<file path="config.mk">
export PLATFORM = ihp-sg13g2
export DESIGN_NAME = rom_fetch_ctrl_flat
export DESIGN_NICKNAME = d
export VERILOG_FILES = /design/src/rtl/rom_fetch_ctrl_pkg.sv /design/src/rtl/rom_fetch_ctrl_if.sv /design/src/rtl/rom_fetch_ctrl_rom_access_timer.sv /design/src/rtl/rom_fetch_ctrl.sv /design/src/flat_wrapper.sv
export SDC_FILE = /design/constraint.sdc
export NUM_CORES = 1
export LEC_CHECK = 0
export CORE_MARGIN = 35
export CORE_UTILIZATION = 51
export CTS_BUF_LIST = sg13g2_buf_8
export DETAILED_ROUTE_END_ITERATION = 8
export DONT_BUFFER_PORTS = 1
export GPL_TIMING_DRIVEN = 0
export PLACE_DENSITY = 0.72
export SLEW_MARGIN = 20
export SYNTH_ARGS = -nofsm -noshare
export SYNTH_HDL_FRONTEND = slang
export SYNTH_SLANG_ARGS = --single-unit
</file>
<file path="constraint.sdc">
create_clock -name clk -period 2.8 [get_ports clk]
set_input_delay 0.28 -clock clk [delete_from_list [all_inputs] [get_ports clk]]
set_output_delay 0.28 -clock clk [all_outputs]
set_load 0.005 [all_outputs]
</file>
<file path="src/rtl/rom_fetch_ctrl_pkg.sv">
// Shared CPU definitions: field widths, opcodes, controller states and
// the instruction encoding helpers used to build ROM images.
package cpu_pkg;

    localparam int OPC_W  = 2;
    localparam int ADDR_W = 6;
    localparam int DATA_W = 8;

    localparam logic [OPC_W-1:0] OP_HLT = 2'b00;
    localparam logic [OPC_W-1:0] OP_INC = 2'b01;
    localparam logic [OPC_W-1:0] OP_JMP = 2'b10;
    localparam logic [OPC_W-1:0] OP_ADD = 2'b11;

    typedef enum logic [2:0] {
        S_IDLE,
        S_FETCH,
        S_DECODE,
        S_OPND,
        S_EXEC,
        S_HALT
    } state_t;

    localparam logic [DATA_W-1:0] INSN_HLT = {OP_HLT, 6'd0};

    function automatic logic [DATA_W-1:0] insn(input logic [OPC_W-1:0] op,
                                               input logic [ADDR_W-1:0] addr);
        return {op, addr};
    endfunction

    function automatic logic [OPC_W-1:0] insn_op(input logic [DATA_W-1:0] word);
        return word[DATA_W-1 -: OPC_W];
    endfunction

    function automatic logic [ADDR_W-1:0] insn_addr(input logic [DATA_W-1:0] word);
        return word[ADDR_W-1:0];
    endfunction

endpackage

</file>
<file path="src/rtl/rom_fetch_ctrl_if.sv">
// Program-ROM read bus: the CPU drives address and strobes, the ROM returns data.
interface rom_fetch_ctrl_if;

    logic [cpu_pkg::ADDR_W-1:0] rom_addr;
    logic                       rom_read;
    logic                       rom_ena;
    logic [cpu_pkg::DATA_W-1:0] rom_data;

    modport master (output rom_addr, output rom_read, output rom_ena, input rom_data);
    modport slave  (input rom_addr, input rom_read, input rom_ena, output rom_data);

endinterface

</file>
<file path="src/rtl/rom_fetch_ctrl_rom_access_timer.sv">
// Counts the strobe-high cycles of one ROM access; sample_now marks the
// final strobe cycle, on whose closing edge rom_data is captured.
module rom_access_timer #(
    parameter int unsigned WAIT_CYCLES = 1
) (
    input  logic clk,
    input  logic rst,
    input  logic load,
    output logic sample_now
);

    logic [2:0] cnt;

    // Reload on access start, then count down to zero and hold there.
    always_ff @(posedge clk) begin
        if (rst)
            cnt <= '0;
        else if (load)
            cnt <= 3'(WAIT_CYCLES);
        else if (cnt != '0)
            cnt <= cnt - 3'd1;
    end

    assign sample_now = (cnt == '0);

endmodule

</file>
<file path="src/rtl/rom_fetch_ctrl.sv">
// Fetch/execute controller of the accumulator CPU: fetches from the program
// ROM, decodes HLT/INC/JMP/ADD and updates accumulator and carry.
module rom_fetch_ctrl
    import cpu_pkg::*;
#(
    parameter int unsigned        WAIT_CYCLES = 1,
    parameter logic [ADDR_W-1:0]  RESET_PC    = 6'd0
) (
    input  logic                clk,
    input  logic                rst,
    input  logic                start,
    rom_fetch_ctrl_if.master    bus,
    output logic [DATA_W-1:0]   accum,
    output logic                carry,
    output logic [ADDR_W-1:0]   pc,
    output logic                busy,
    output logic                halted
);

    state_t              state, state_n;
    logic [ADDR_W-1:0]   pc_n;
    logic [DATA_W-1:0]   accum_n;
    logic                carry_n;
    logic [DATA_W-1:0]   ir, ir_n;
    logic [DATA_W-1:0]   opnd, opnd_n;
    logic [ADDR_W-1:0]   addr_q, addr_n;
    logic                strb_q, strb_n;
    logic                tmr_load;
    logic                sample_now;

    rom_access_timer #(.WAIT_CYCLES(WAIT_CYCLES)) u_timer (
        .clk        (clk),
        .rst        (rst),
        .load       (tmr_load),
        .sample_now (sample_now)
    );

    // State and datapath registers; reset aborts any access in flight.
    always_ff @(posedge clk) begin
        if (rst) begin
            state  <= S_IDLE;
            pc     <= RESET_PC;
            accum  <= '0;
            carry  <= 1'b0;
            ir     <= '0;
            opnd   <= '0;
            addr_q <= '0;
            strb_q <= 1'b0;
        end else begin
            state  <= state_n;
            pc     <= pc_n;
            accum  <= accum_n;
            carry  <= carry_n;
            ir     <= ir_n;
            opnd   <= opnd_n;
            addr_q <= addr_n;
            strb_q <= strb_n;
        end
    end

    // Next-state and next-datapath logic; strobes default low so every
    // access is separated by at least one idle strobe cycle.
    always_comb begin
        state_n  = state;
        pc_n     = pc;
        accum_n  = accum;
        carry_n  = carry;
        ir_n     = ir;
        opnd_n   = opnd;
        addr_n   = addr_q;
        strb_n   = 1'b0;
        tmr_load = 1'b0;
        case (state)
            S_IDLE: begin
                if (start) begin
                    state_n  = S_FETCH;
                    addr_n   = pc;
                    strb_n   = 1'b1;
                    tmr_load = 1'b1;
                end
            end
            S_FETCH: begin
                if (sample_now) begin
                    ir_n    = bus.rom_data;
                    pc_n    = pc + 6'd1;
                    state_n = S_DECODE;
                end else begin
                    strb_n = 1'b1;
                end
            end
            S_DECODE: begin
                case (insn_op(ir))
                    OP_HLT: state_n = S_HALT;
                    OP_INC: begin
                        {carry_n, accum_n} = {1'b0, accum} + 9'd1;
                        state_n  = S_FETCH;
                        addr_n   = pc;
                        strb_n   = 1'b1;
                        tmr_load = 1'b1;
                    end
                    OP_JMP: begin
                        pc_n     = insn_addr(ir);
                        state_n  = S_FETCH;
                        addr_n   = insn_addr(ir);
                        strb_n   = 1'b1;
                        tmr_load = 1'b1;
                    end
                    default: begin
                        state_n  = S_OPND;
                        addr_n   = insn_addr(ir);
                        strb_n   = 1'b1;
                        tmr_load = 1'b1;
                    end
                endcase
            end
            S_OPND: begin
                if (sample_now) begin
                    opnd_n  = bus.rom_data;
                    state_n = S_EXEC;
                end else begin
                    strb_n = 1'b1;
                end
            end
            S_EXEC: begin
                {carry_n, accum_n} = {1'b0, accum} + {1'b0, opnd};
                state_n  = S_FETCH;
                addr_n   = pc;
                strb_n   = 1'b1;
                tmr_load = 1'b1;
            end
            S_HALT: state_n = S_HALT;
            default: state_n = S_IDLE;
        endcase
    end

    assign bus.rom_addr = addr_q;
    assign bus.rom_read = strb_q;
    assign bus.rom_ena  = strb_q;
    assign busy         = (state != S_IDLE) && (state != S_HALT);
    assign halted       = (state == S_HALT);

endmodule
</file>
<file path="src/flat_wrapper.sv">
// flat-port wrapper written by rule: the top's interface ports become plain ports
module rom_fetch_ctrl_flat import cpu_pkg::*;
#(
    parameter int unsigned        WAIT_CYCLES = 1,
    parameter logic [ADDR_W-1:0]  RESET_PC    = 6'd0
)
  (clk, rst, start, accum, carry, pc, busy, halted, bus_rom_addr, bus_rom_read, bus_rom_ena, bus_rom_data);
  rom_fetch_ctrl_if bus_i ();
  input  logic clk;
  input  logic rst;
  input  logic start;
  output logic [DATA_W-1:0] accum;
  output logic carry;
  output logic [ADDR_W-1:0] pc;
  output logic busy;
  output logic halted;
  output wire logic [$bits(bus_i.rom_addr)-1:0] bus_rom_addr;
  output wire logic [$bits(bus_i.rom_read)-1:0] bus_rom_read;
  output wire logic [$bits(bus_i.rom_ena)-1:0] bus_rom_ena;
  input wire logic [$bits(bus_i.rom_data)-1:0] bus_rom_data;
  assign bus_rom_addr = bus_i.rom_addr;
  assign bus_rom_read = bus_i.rom_read;
  assign bus_rom_ena = bus_i.rom_ena;
  assign bus_i.rom_data = bus_rom_data;
  rom_fetch_ctrl #(.WAIT_CYCLES(WAIT_CYCLES), .RESET_PC(RESET_PC)) u_core (.clk(clk), .rst(rst), .start(start), .bus(bus_i), .accum(accum), .carry(carry), .pc(pc), .busy(busy), .halted(halted));
endmodule
</file>
Word level (Yosys, flattened, before mapping)
Cells that the tools add are included.
Word-level totals
  flip-flop bits (word level): 44
  bits of input ports: 11
Cells by class
  add/sub/neg operators: 4
  equal/unequal tests: 14
  muxes and demuxes: 22
  reductions and logical operators: 19
Operator list (number)
  $pmux W6 S2: 2
  $mux W6: 3
  $pmux W3 S6: 1
  $pmux W6 S3: 1
  $pmux W8 S2: 1
  $add A8 B1 Y9 const B: 1
  $add A8 B8 Y9: 1
  $mux W3: 3
  $reduce_and A3 Y1: 3
  $reduce_bool A3 Y1: 3
  $mux W8: 1
  $ne A2 B1 Y1 const B: 4
  $add A6 B1 Y6 const B: 1
  $eq A3 B2 Y1 const B: 2
  $eq A3 B3 Y1 const B: 2
  $logic_not A3 Y1: 2
  $mux W1: 6
  $pmux W3 S2: 1
  $reduce_and A2 Y1: 3
  $reduce_bool A2 Y1: 3
  $reduce_or A2 Y1: 3
  $ne A2 B2 Y1 const B: 2
  $pmux W1 S4: 1
  $eq A3 B1 Y1 const B: 1
  8 further kinds: 8

Logic depth before layout (Yosys ltp)
Gate-level depths: netlist of the first run.
  depth in word-level cells: 4
  depth in mapped cells: 9
  depth with buffers taken out: 6

Cells and area by module
A second synthesis of the first run with hierarchy kept.
Second synthesis, totals
  cells, all modules: 314
  area total of the unflattened synthesis: 4700.8 µm²
Modules (own cells, without submodules)
  rom_fetch_ctrl: times used 1, cells an instance 299, area each 4441.3 µm², seq. area each 2008.5 µm²
  rom_access_timer: times used 1, cells an instance 15, area each 259.5 µm², seq. area each 147.0 µm²

Worst setup path before layout of the first run
OpenSTA, ideal clock, no wires.
  path type: register to register
  from: reg u_core.accum[2]
  to: reg u_core.accum[6]
  setup time: 0.122 ns
  arrival time: 1.114 ns
  data required time: 2.678 ns
  path slack: 1.564 ns
  cell stages (with the launch flop): 7
  period minus slack after synthesis: 1.236 ns
  cell sequence: dfrbpq_1 > or2_1 > and2_1 > a221oi_1 > a21oi_1 > nor3_2 > mux2_1
On the way
  longest elaborated chain between the ends: 3
RTL lines
  start: declaration: RTL line rom_fetch_ctrl.sv:13  | output logic [DATA_W-1:0] accum,
  start signal: assignment: RTL line rom_fetch_ctrl.sv:52  | accum <= accum_n;
  $add A8 B1 Y9: RTL line rom_fetch_ctrl.sv:95  | {carry_n, accum_n} = {1'b0, accum} + 9'd1;
  $mux W8: RTL line rom_fetch_ctrl.sv:92  | case (insn_op(ir))
  $pmux W8 S2 *: RTL line rom_fetch_ctrl.sv:73  | case (state)
Mark *: on every way between the ends. The rest lies on a longest branch, timed or not. The select of a mux whose other input is x is not followed.
A chain may end at the register's enable or synchronous reset.

Worst setup path after layout of the first run
  from: reg u_core.state[1]
  to: reg u_core.pc[5]
On the way
  longest elaborated chain between the ends: 3
RTL lines
  start: declaration: RTL line rom_fetch_ctrl.sv:20  | state_t state, state_n;
  start signal: assignment: RTL line rom_fetch_ctrl.sv:50  | state <= state_n;
  $eq A3 B2 Y1 / $eq A3 B1 Y1 (equally long branches): RTL line rom_fetch_ctrl.sv:73
  $ne A2 B1 Y1 (no line) / $reduce_bool A2 Y1 (equally long branches)
  $reduce_and A3 Y1 (no line)
  end signal: assignment: RTL line rom_fetch_ctrl.sv:51  | pc <= pc_n;
  end: declaration: RTL line rom_fetch_ctrl.sv:15  | output logic [ADDR_W-1:0] pc,
Several ways; a longest one is shown, not always the timed one.

==> flow_metrics.tcl, run 1 <==
set metrics [dict create \
    synth_cells 328 \
    die_h_um 167 \
    outcome "finished, final reports clean" \
    coreArea_um2 8800 \
    crit_path_max_incr_delay_ns 0.18 \
    area_growth_pct 13.4 \
    p_switching_uw 303 \
    crit_path_end_kind "register" \
    finalClockSkew_ns 0.00159 \
    period_needed_ns 1.72 \
    clkPwrFrac_pct 26.7 \
    layout.cells.most_common "nand2_1" \
    crit_arrival_ns 1.76 \
    max_cap_viol_count 0 \
    hold_start "bus_rom_data[5]" \
    numPortBuffers 0 \
    internal_power_uw 1220 \
    reg2reg_depth 12 \
    die_w_um 167 \
    p_total_uw 1520 \
    dp_slack_ns 1.10 \
    yosys_warnings 1 \
    grt_setup_unrepaired "no" \
    cts_buffer_depth 2 \
    ys_seq_elements 44 \
    fmax_mhz 581 \
    required_ns 2.83 \
    final_cells 398 \
    clkTransAtPathRegs_ns 0.03 \
    r2r_slack_ns 1.08 \
    drt_iter0_markers 104 \
    routed_wl_mm 9.66 \
    critPathMaxFanout 8 \
    nets 407 \
    nFillCells 506 \
    ys_types 33 \
    critical_path_class "register to register" \
    finalSetupViolCount 0 \
    drv_fanout 0 \
    yosysSeqAreaShare_pct 44.7 \
    vias 2334 \
    h-tree-depth 3 \
    firstDrtPassIters 4 \
    irDropWorstVdd_v 0.00210 \
    postCtsSetupRepairBufs 0 \
    start_util_pct 54.9 \
    cts_tree "built" \
    place_congestion 0.514 \
    hold_viol_final 0 \
    cts.sinks 44 \
    viasPerCell 5.86 \
    clk_latency_ns 0.17 \
    critPathLaunchType "register" \
    syn_area_um2 4830 \
    path_cells "buf_8 -> buf_1 -> nor2b_1 -> nand3_1 -> buf_2 -> buf_1 -> o21ai_1 -> buf_2 -> buf_1 -> o21ai_1 -> nand2b_1 -> a221oi_1" \
    wl_per_cell_um 24.3 \
    grt_overflow 0 \
    grt_max_degree 9 \
    place_area_um2 5240 \
    cpMostUsedCell "buf_1" \
    io_pins 36 \
    ant_nets 0 \
    power_density_nw_per_um2 279 \
    grt_usage_pct 4.62 \
    swShare_pct 19.9 \
    post-route-period-util_pct 61.5 \
    holdPathStages 2 \
    tap_cells 0 \
    numCtsBuffers 9 \
    hold_path_end "u_core.ir[5]" \
    grt_pass1_vias 2333 \
    timing.rr.end "u_core.pc[5]" \
    grt_pass1_wl_mm 15.0 \
    worstReg2RegStart "u_core.state[1]" \
    antenna_found_initial 0 \
    dpl.cell_count 385 \
    p_seq_share_pct 61.5 \
    setup_tns_ns 0 \
    slew_violations 0 \
    comb_power_share_pct 11.8 \
    hold_buffers 0 \
    layout_common_cells "56 x nand2_1, 44 x dfrbpq_1, 44 x tiehi" \
    drive_gt1_share_pct 5.53 \
    cpMaxStageDelayCell "dfrbpq_1" \
    antenna_cells 0 \
    dp_hpwl_mm 7.80 \
    worst_pin_slew_ns 0.454 \
    drc 0 \
    synth.avg_cell_area_um2 14.7 \
    post_cts_resized 0 \
    row_count 24 \
    cts_root_buffer "buf_8" \
    holdCritPathClass "input pin to register" \
    final_cell_area_um2 5470 \
    die-area_um2 28000 \
    p_leak_uw 0.223 \
    maxSlewHeadroom_pct 81.9 \
    worst_slack_ns 1.08 \
]
cell type report:
type                    instances  area, um2  share of cell area [%]
repair buffers                 14        102                    1.86
flip-flops and latches         44       2160                    39.4
clock inverters                 4       21.8                   0.398
inverters                       9       49.0                   0.895
tie cells                      44        319                    5.83
multi-input cells             257       2470                    45.1
clock buffers                   9        212                    3.88
plain buffers                  17        147                    2.68
logic make-up after synthesis:
logic type,count (synthesis),share of synthesized area [%]
other,1,0.150
xor gates and xnor gates,8,2.41
AOI/OAI and AO/OA,67,14.0
DFF,44,44.7
muxes,10,3.76
and+or+nand+nor,172,30.9
buffers and inverters,26,4.06
sequential cells by signal (all words and copies together) (netlist names):
| register | flops |
|---|---|
| u_core.accum | 8 |
| u_core.bus.rom_addr | 6 |
| u_core.bus.rom_ena | 1 |
| u_core.carry | 1 |
| u_core.ir | 8 |
| u_core.opnd | 8 |
| u_core.pc | 6 |
| u_core.state | 3 |
| u_core.u_timer.cnt | 3 |
critical path, delay by kind of cell, from the launching register on:
family | cells | cell delay [ns]
AO/OA/AOI/OAI | 3 | 0.31
flip-flops | 1 | 0.18
buffers and inverters | 6 | 0.75
AND/OR/NAND/NOR | 3 | 0.35
cells in the mapped netlist:
| library cell | number | area, um2 |
|---|---|---|
| nand2b_2 | 2 | 29.0 |
| buf_1 | 12 | 87.1 |
| o21ai_1 | 11 | 99.8 |
| and2_1 | 10 | 90.7 |
| buf_2 | 4 | 36.3 |
| xor2_1 | 5 | 72.6 |
| buf_8 | 1 | 23.6 |
| nor2b_2 | 1 | 12.7 |
| nor4_1 | 3 | 32.7 |
| tiehi | 1 | 7.26 |
| or3_1 | 1 | 12.7 |
| and4_1 | 4 | 58.1 |
| nand2b_1 | 8 | 72.6 |
| nor4_2 | 1 | 21.8 |
| inv_1 | 9 | 49.0 |
| a221oi_1 | 6 | 87.1 |
| a21o_1 | 6 | 76.2 |
| a22oi_1 | 8 | 86.8 |
| nor2b_1 | 6 | 54.4 |
| nand3b_1 | 3 | 38.1 |
| mux2_1 | 10 | 181 |
| dfrbpq_1 | 44 | 2160 |
| nor2_2 | 2 | 21.8 |
| nor3_1 | 17 | 154 |
| nand2_1 | 56 | 406 |
| nand3_1 | 13 | 118 |
| xnor2_1 | 3 | 43.5 |
| nand4_1 | 1 | 10.9 |
| a21oi_1 | 36 | 327 |
| and3_1 | 3 | 38.1 |
| or2_1 | 3 | 27.2 |
| nor3_2 | 2 | 32.7 |
| nor2_1 | 36 | 261 |
worst max path at each step:
stage | slack, ns | cells after the start | endpoint | start
floorplan | 1.56 | 6 | u_core.accum[6] | u_core.accum[2]
global placement | 1.39 | 6 | u_core.accum[6] | u_core.accum[2]
detailed placement | 1.10 | 12 | u_core.pc[5] | u_core.state[1]
CTS | 1.08 | 12 | u_core.pc[5] | u_core.state[1]
global route | 0.92 | 12 | u_core.pc[5] | u_core.state[1]
finish | 1.08 | 12 | u_core.pc[5] | u_core.state[1]
layer usage:
metal | vias to the layer above | part of all wire (%) | wire length, um | track usage [%]
Metal1 | 1257 | - | - | -
Metal5 | - | 0 | 0 | 0
Metal4 | 0 | 2.4 | 231 | 0
Metal2 | 1037 | 53 | 5090 | 11.1
Metal3 | 40 | 45 | 4340 | 7.73
metrics by stage:
stage	hold WS [ns]	utilization, %
finish	0.215	62.2
global route	0.208	62.2
CTS	0.207	62.2
detailed placement	0.306	59.6
global placement	0.302	58.4
floorplan	0.279	-
power by group through the flow:
stage          Clock [uW]  Combinational [uW]  Sequential (uW)
3_3_place_gp            0                 165              946
2_1_floorplan           0                 136              934
6_report              407                 181              937
3_5_place_dp            0                 179              947
5_1_grt               435                 202              943
4_1_cts               416                 180              939
Note: power is estimated with default switching activity, not from simulation.
==> run 2, diff against run 1 <==
Settings changed: PLACE_DENSITY 0.72 to 0.75.
Clock period 2.8 ns to 1.5 ns, I/O delays scaled along.
==> flow_metrics.tcl, run 2 (synthesis gave the netlist of run 1 again) <==
set metrics [dict create \
    post-route-period-util_pct 95.3 \
    maxSlewHeadroom_pct 85.6 \
    cts_tree "built" \
    hold_viol_final 0 \
    cts_buffer_depth 2 \
    max_cap_viol_count 0 \
    firstDrtPassIters 4 \
    h-tree-depth 3 \
    drt_iter0_markers 142 \
    critical-path-top-delay-family "buffers and inverters" \
    hold_buffers 0 \
    finalSetupViolCount 0 \
    slew_violations 0 \
    routed_wl_mm 9.90 \
    drc 0 \
    place_area_um2 5240 \
    tap_cells 0 \
    clk_latency_ns 0.17 \
    crit_arrival_ns 1.46 \
    metal4RoutedLength_um 308 \
    antenna_found_initial 0 \
    grt_pass1_wl_mm 14.8 \
    coreArea_um2 8800 \
    irDropWorstVdd_v 0.00387 \
    period_needed_ns 1.43 \
    cp_num_cells 10 \
    crit_path_end_kind "register" \
    area_growth_pct 14.9 \
    layout.cells.most_common "nand2_1" \
    path_cells "buf_8 -> buf_2 -> nor2b_2 -> nand2b_2 -> o21ai_1 -> buf_2 -> buf_4 -> o21ai_1 -> nand2b_1 -> a221oi_1" \
    die_w_um 167 \
    numPortBuffers 0 \
    wl_per_cell_um 24.6 \
    clkTransAtPathRegs_ns 0.03 \
    worst_pin_slew_ns 0.360 \
    p_leak_uw 0.223 \
    drv_fanout 0 \
    die_h_um 167 \
    r2r_slack_ns 0.07 \
    grt_usage_pct 4.61 \
    swShare_pct 19.7 \
    internal_power_uw 2290 \
    viasPerCell 5.85 \
    fmax_mhz 700 \
    start_util_pct 54.9 \
    final_cell_area_um2 5540 \
    ant_nets 0 \
    p_seq_share_pct 61.5 \
    cpMaxStageDelayCell "dfrbpq_1" \
    finalClockSkew_ns 0.00386 \
    critPathLaunchType "register" \
    route.metal3.wl_mm 4.25 \
    row_count 24 \
    comb_power_share_pct 12.1 \
    numCtsBuffers 9 \
    grt_overflow 0 \
    grt_pass1_vias 2297 \
    critPathMaxFanout 8 \
    crit_path_max_incr_delay_ns 0.19 \
    clkPwrFrac_pct 26.4 \
    reg2reg_depth 10 \
    grt_max_degree 9 \
    die-area_um2 28000 \
    cts_root_buffer "buf_8" \
    p_switching_uw 561 \
    outcome "finished, final reports clean" \
    vias 2358 \
    drive_gt1_share_pct 8.19 \
    io_pins 36 \
    layout_common_cells "56 x nand2_1, 44 x tiehi, 43 x dfrbpq_1" \
    whs_ns 0.0821 \
    critical_path_class "register to register" \
    cts.sinks 44 \
    metal2Wirelength_mm 5.34 \
    nets 412 \
    required_ns 1.53 \
    power_density_nw_per_um2 514 \
    holdCritPathClass "input pin to register" \
    path_buf_inv 4 \
    dp_hpwl_mm 7.75 \
    place_congestion 0.512 \
    largestRegisters "u_core.accum x8, u_core.ir x8, u_core.opnd x8" \
    antenna_cells 0 \
    holdPathStages 2 \
]
==> run 2: path summary, 6_finish.rpt <==
kind	from	end
setup / recovery	u_core.state[1]	u_core.pc[5]
hold / removal	bus_rom_data[0]	u_core.opnd[0]
setup reg to reg	u_core.state[1]	u_core.pc[5]
hold reg to reg	u_core.u_timer.cnt[2]	u_core.u_timer.cnt[2]
==> run 2: per-stage QoR <==
stage,TNS (ns),std cells,power [uW],setup slack [ns],util [%]
floorplan,0,371,2000,0.264,-
global placement,0,371,2070,0.0849,58.4
detailed placement,-0.386,385,2100,-0.129,59.6
CTS,0,399,2860,0.0150,62.4
global route,-0.00566,403,2960,-0.00566,63.0
finish,0,403,2850,0.0712,63.0
==> run 2: timing repair <==
action                                  CTS  global route
setup buffers                             1             5
resized for setup                         4             6
pin swaps                                 0             3
endpoints found under the setup margin    9            11
==> run 2: area by class of cell <==
class	count	area (um2)
Sequential cell	44	2160
Multi-Input combinational cell	257	2480
Buffer	16	140
Tie cell	44	319
Fill cell	482	3250
Clock buffer	9	212
Timing Repair Buffer	20	161
Inverter	9	49.0
Clock inverter	4	21.8
==> run 2: power groups by stage <==
stage | Clock [uW] | Sequential [uW] | Combinational, uW
final | 753 | 1750 | 346
after global routing | 813 | 1760 | 385
after CTS | 770 | 1750 | 339
after detailed placement | 0 | 1770 | 330
after global placement | 0 | 1770 | 309
after floorplan | 0 | 1740 | 255
==> run 2: worst register-to-register path: stages (launching register included) <==
cell      delay, ns
dfrbpq_1       0.19
buf_8          0.08
buf_2          0.12
nor2b_2        0.15
nand2b_2       0.07
o21ai_1        0.11
buf_2          0.12
buf_4          0.12
o21ai_1        0.08
nand2b_1       0.11
a221oi_1       0.14
==> run 2: per-layer routing <==
layer	vias up	share of wire (%)	global-route usage, %
Metal5	-	0.040	0
Metal4	2	3.1	0.0310
Metal3	67	43	7.33
Metal2	1022	54	11.5
Metal1	1267	-	-
==> run 3, diff against run 2 <==
Settings changed: GPL_TIMING_DRIVEN 0 to 1.
==> flow_metrics.tcl, run 3 (synthesis gave the netlist of run 1 again) <==
set metrics [dict create \
    p_total_uw 2790 \
    drive_gt1_share_pct 5.24 \
    cts_buffer_depth 2 \
    fmax_mhz 740 \
    path_cells "buf_1 -> nand2b_2 -> o21ai_1 -> buf_1 -> mux2_1 -> a21oi_1" \
    power_density_nw_per_um2 523 \
    layout.cells.most_common "nand2_1" \
    grt_pass1_wl_mm 14.3 \
    die_h_um 167 \
    layout_common_cells "56 x nand2_1, 44 x dfrbpq_1, 44 x tiehi" \
    final_cell_area_um2 5340 \
    area_growth_pct 10.6 \
    numPortBuffers 0 \
    nets 391 \
    period_needed_ns 1.35 \
    required_ns 1.55 \
    worstReg2RegStart "u_core.state[0]" \
    io_pins 36 \
    maxSlewHeadroom_pct 86.8 \
    cpMaxStageDelayCell "dfrbpq_1" \
    clk_latency_ns 0.17 \
    critPathLaunchType "register" \
    worst_pin_slew_ns 0.330 \
    hold_viol_final 0 \
    grt_max_degree 49 \
    critical_path_class "register to register" \
    post_cts_resized 0 \
    p_leak_uw 0.233 \
    grt_setup_unrepaired "no" \
    die_w_um 167 \
    irDropWorstVdd_v 0.00484 \
    finalClockSkew_ns 0.00219 \
    finalSetupViolCount 0 \
    vias 2319 \
    grt_usage_pct 4.39 \
    place_area_um2 5110 \
    drc 0 \
    crit_arrival_ns 1.40 \
    crit_path_max_incr_delay_ns 0.23 \
    firstDrtPassIters 4 \
    start_util_pct 54.9 \
    holdCritPathClass "input pin to register" \
    outcome "finished, final reports clean" \
    hold_buffers 0 \
    whs_ns 0.0426 \
    drt_iter0_markers 181 \
    final_cells 382 \
    crit_path_end_kind "register" \
    max_cap_viol_count 0 \
    routed_wl_mm 9.22 \
    tap_cells 0 \
    hold_start "rst" \
    cts_root_buffer "buf_8" \
    cpMostUsedCell "buf_1" \
    post-route-period-util_pct 90.1 \
    numCtsBuffers 9 \
    h-tree-depth 3 \
    grt_pass1_vias 2229 \
    largestRegisters "u_core.accum x8, u_core.ir x8, u_core.opnd x8" \
    cts.sinks 44 \
    coreArea_um2 8800 \
    antenna_found_initial 0 \
    clkTransAtPathRegs_ns 0.03 \
    place_congestion 0.512 \
    dpl.cell_count 369 \
    viasPerCell 6.07 \
    grt_overflow 0 \
    die-area_um2 28000 \
    critPathMaxFanout 8 \
    postCtsSetupRepairBufs 0 \
    antenna_cells 0 \
    drv_fanout 0 \
    row_count 24 \
    worstSetupStartpoint "u_core.state[0]" \
    r2r_slack_ns 0.15 \
    slew_violations 0 \
    dp_hpwl_mm 7.21 \
    setup_tns_ns 0 \
    cts_tree "built" \
    ant_nets 0 \
    wl_per_cell_um 24.1 \
]
[run 3: metrics by stage]
stage / setup WS, ns / util [%]
floorplan: 0.264 / -
global placement: 0.222 / 58.0
detailed placement: 0.184 / 58.0
CTS: 0.160 / 60.7
global route: 0.0585 / 60.7
finish: 0.149 / 60.7
[run 3: layout make-up]
cell class / count / area (um2)
fillers: 486 / 3460
repair buffers: 15 / 114
multi-input cells: 257 / 2470
clock buffers: 9 / 212
clock inverters: 4 / 21.8
tie cells: 44 / 319
flip-flops and latches: 44 / 2160
inverters: 9 / 49.0
[run 3: worst max-delay path, delay by kind of cell, from the launching register on]
family,cells,cell delay (ns)
multiplexers,1,0.20
flip-flops,1,0.23
buffers and inverters,2,0.36
AO/OA/AOI/OAI,2,0.25
AND/OR/NAND/NOR,1,0.19
[run 3: final timing paths]
path | to | depth (start not counted)
hold reg to reg | u_core.u_timer.cnt[2] | 2
hold / removal | u_core.opnd[7] | 1
setup reg to reg | u_core.pc[0] | 6
setup / recovery | u_core.pc[0] | 6
[run 3: report_power, final]
group          internal [uW]  switching (uW)
Sequential              1700            58.7
Combinational            115             173
Clock                    449             301
[run 3: metal layers]
| layer | routed length (um) | GRT usage (%) | vias up |
|---|---|---|---|
| Metal1 | - | - | 1231 |
| Metal2 | 4880 | 10.9 | 1035 |
| Metal3 | 4010 | 7.03 | 48 |
| Metal4 | 294 | 0 | 5 |
| Metal5 | 24 | 0 | - |
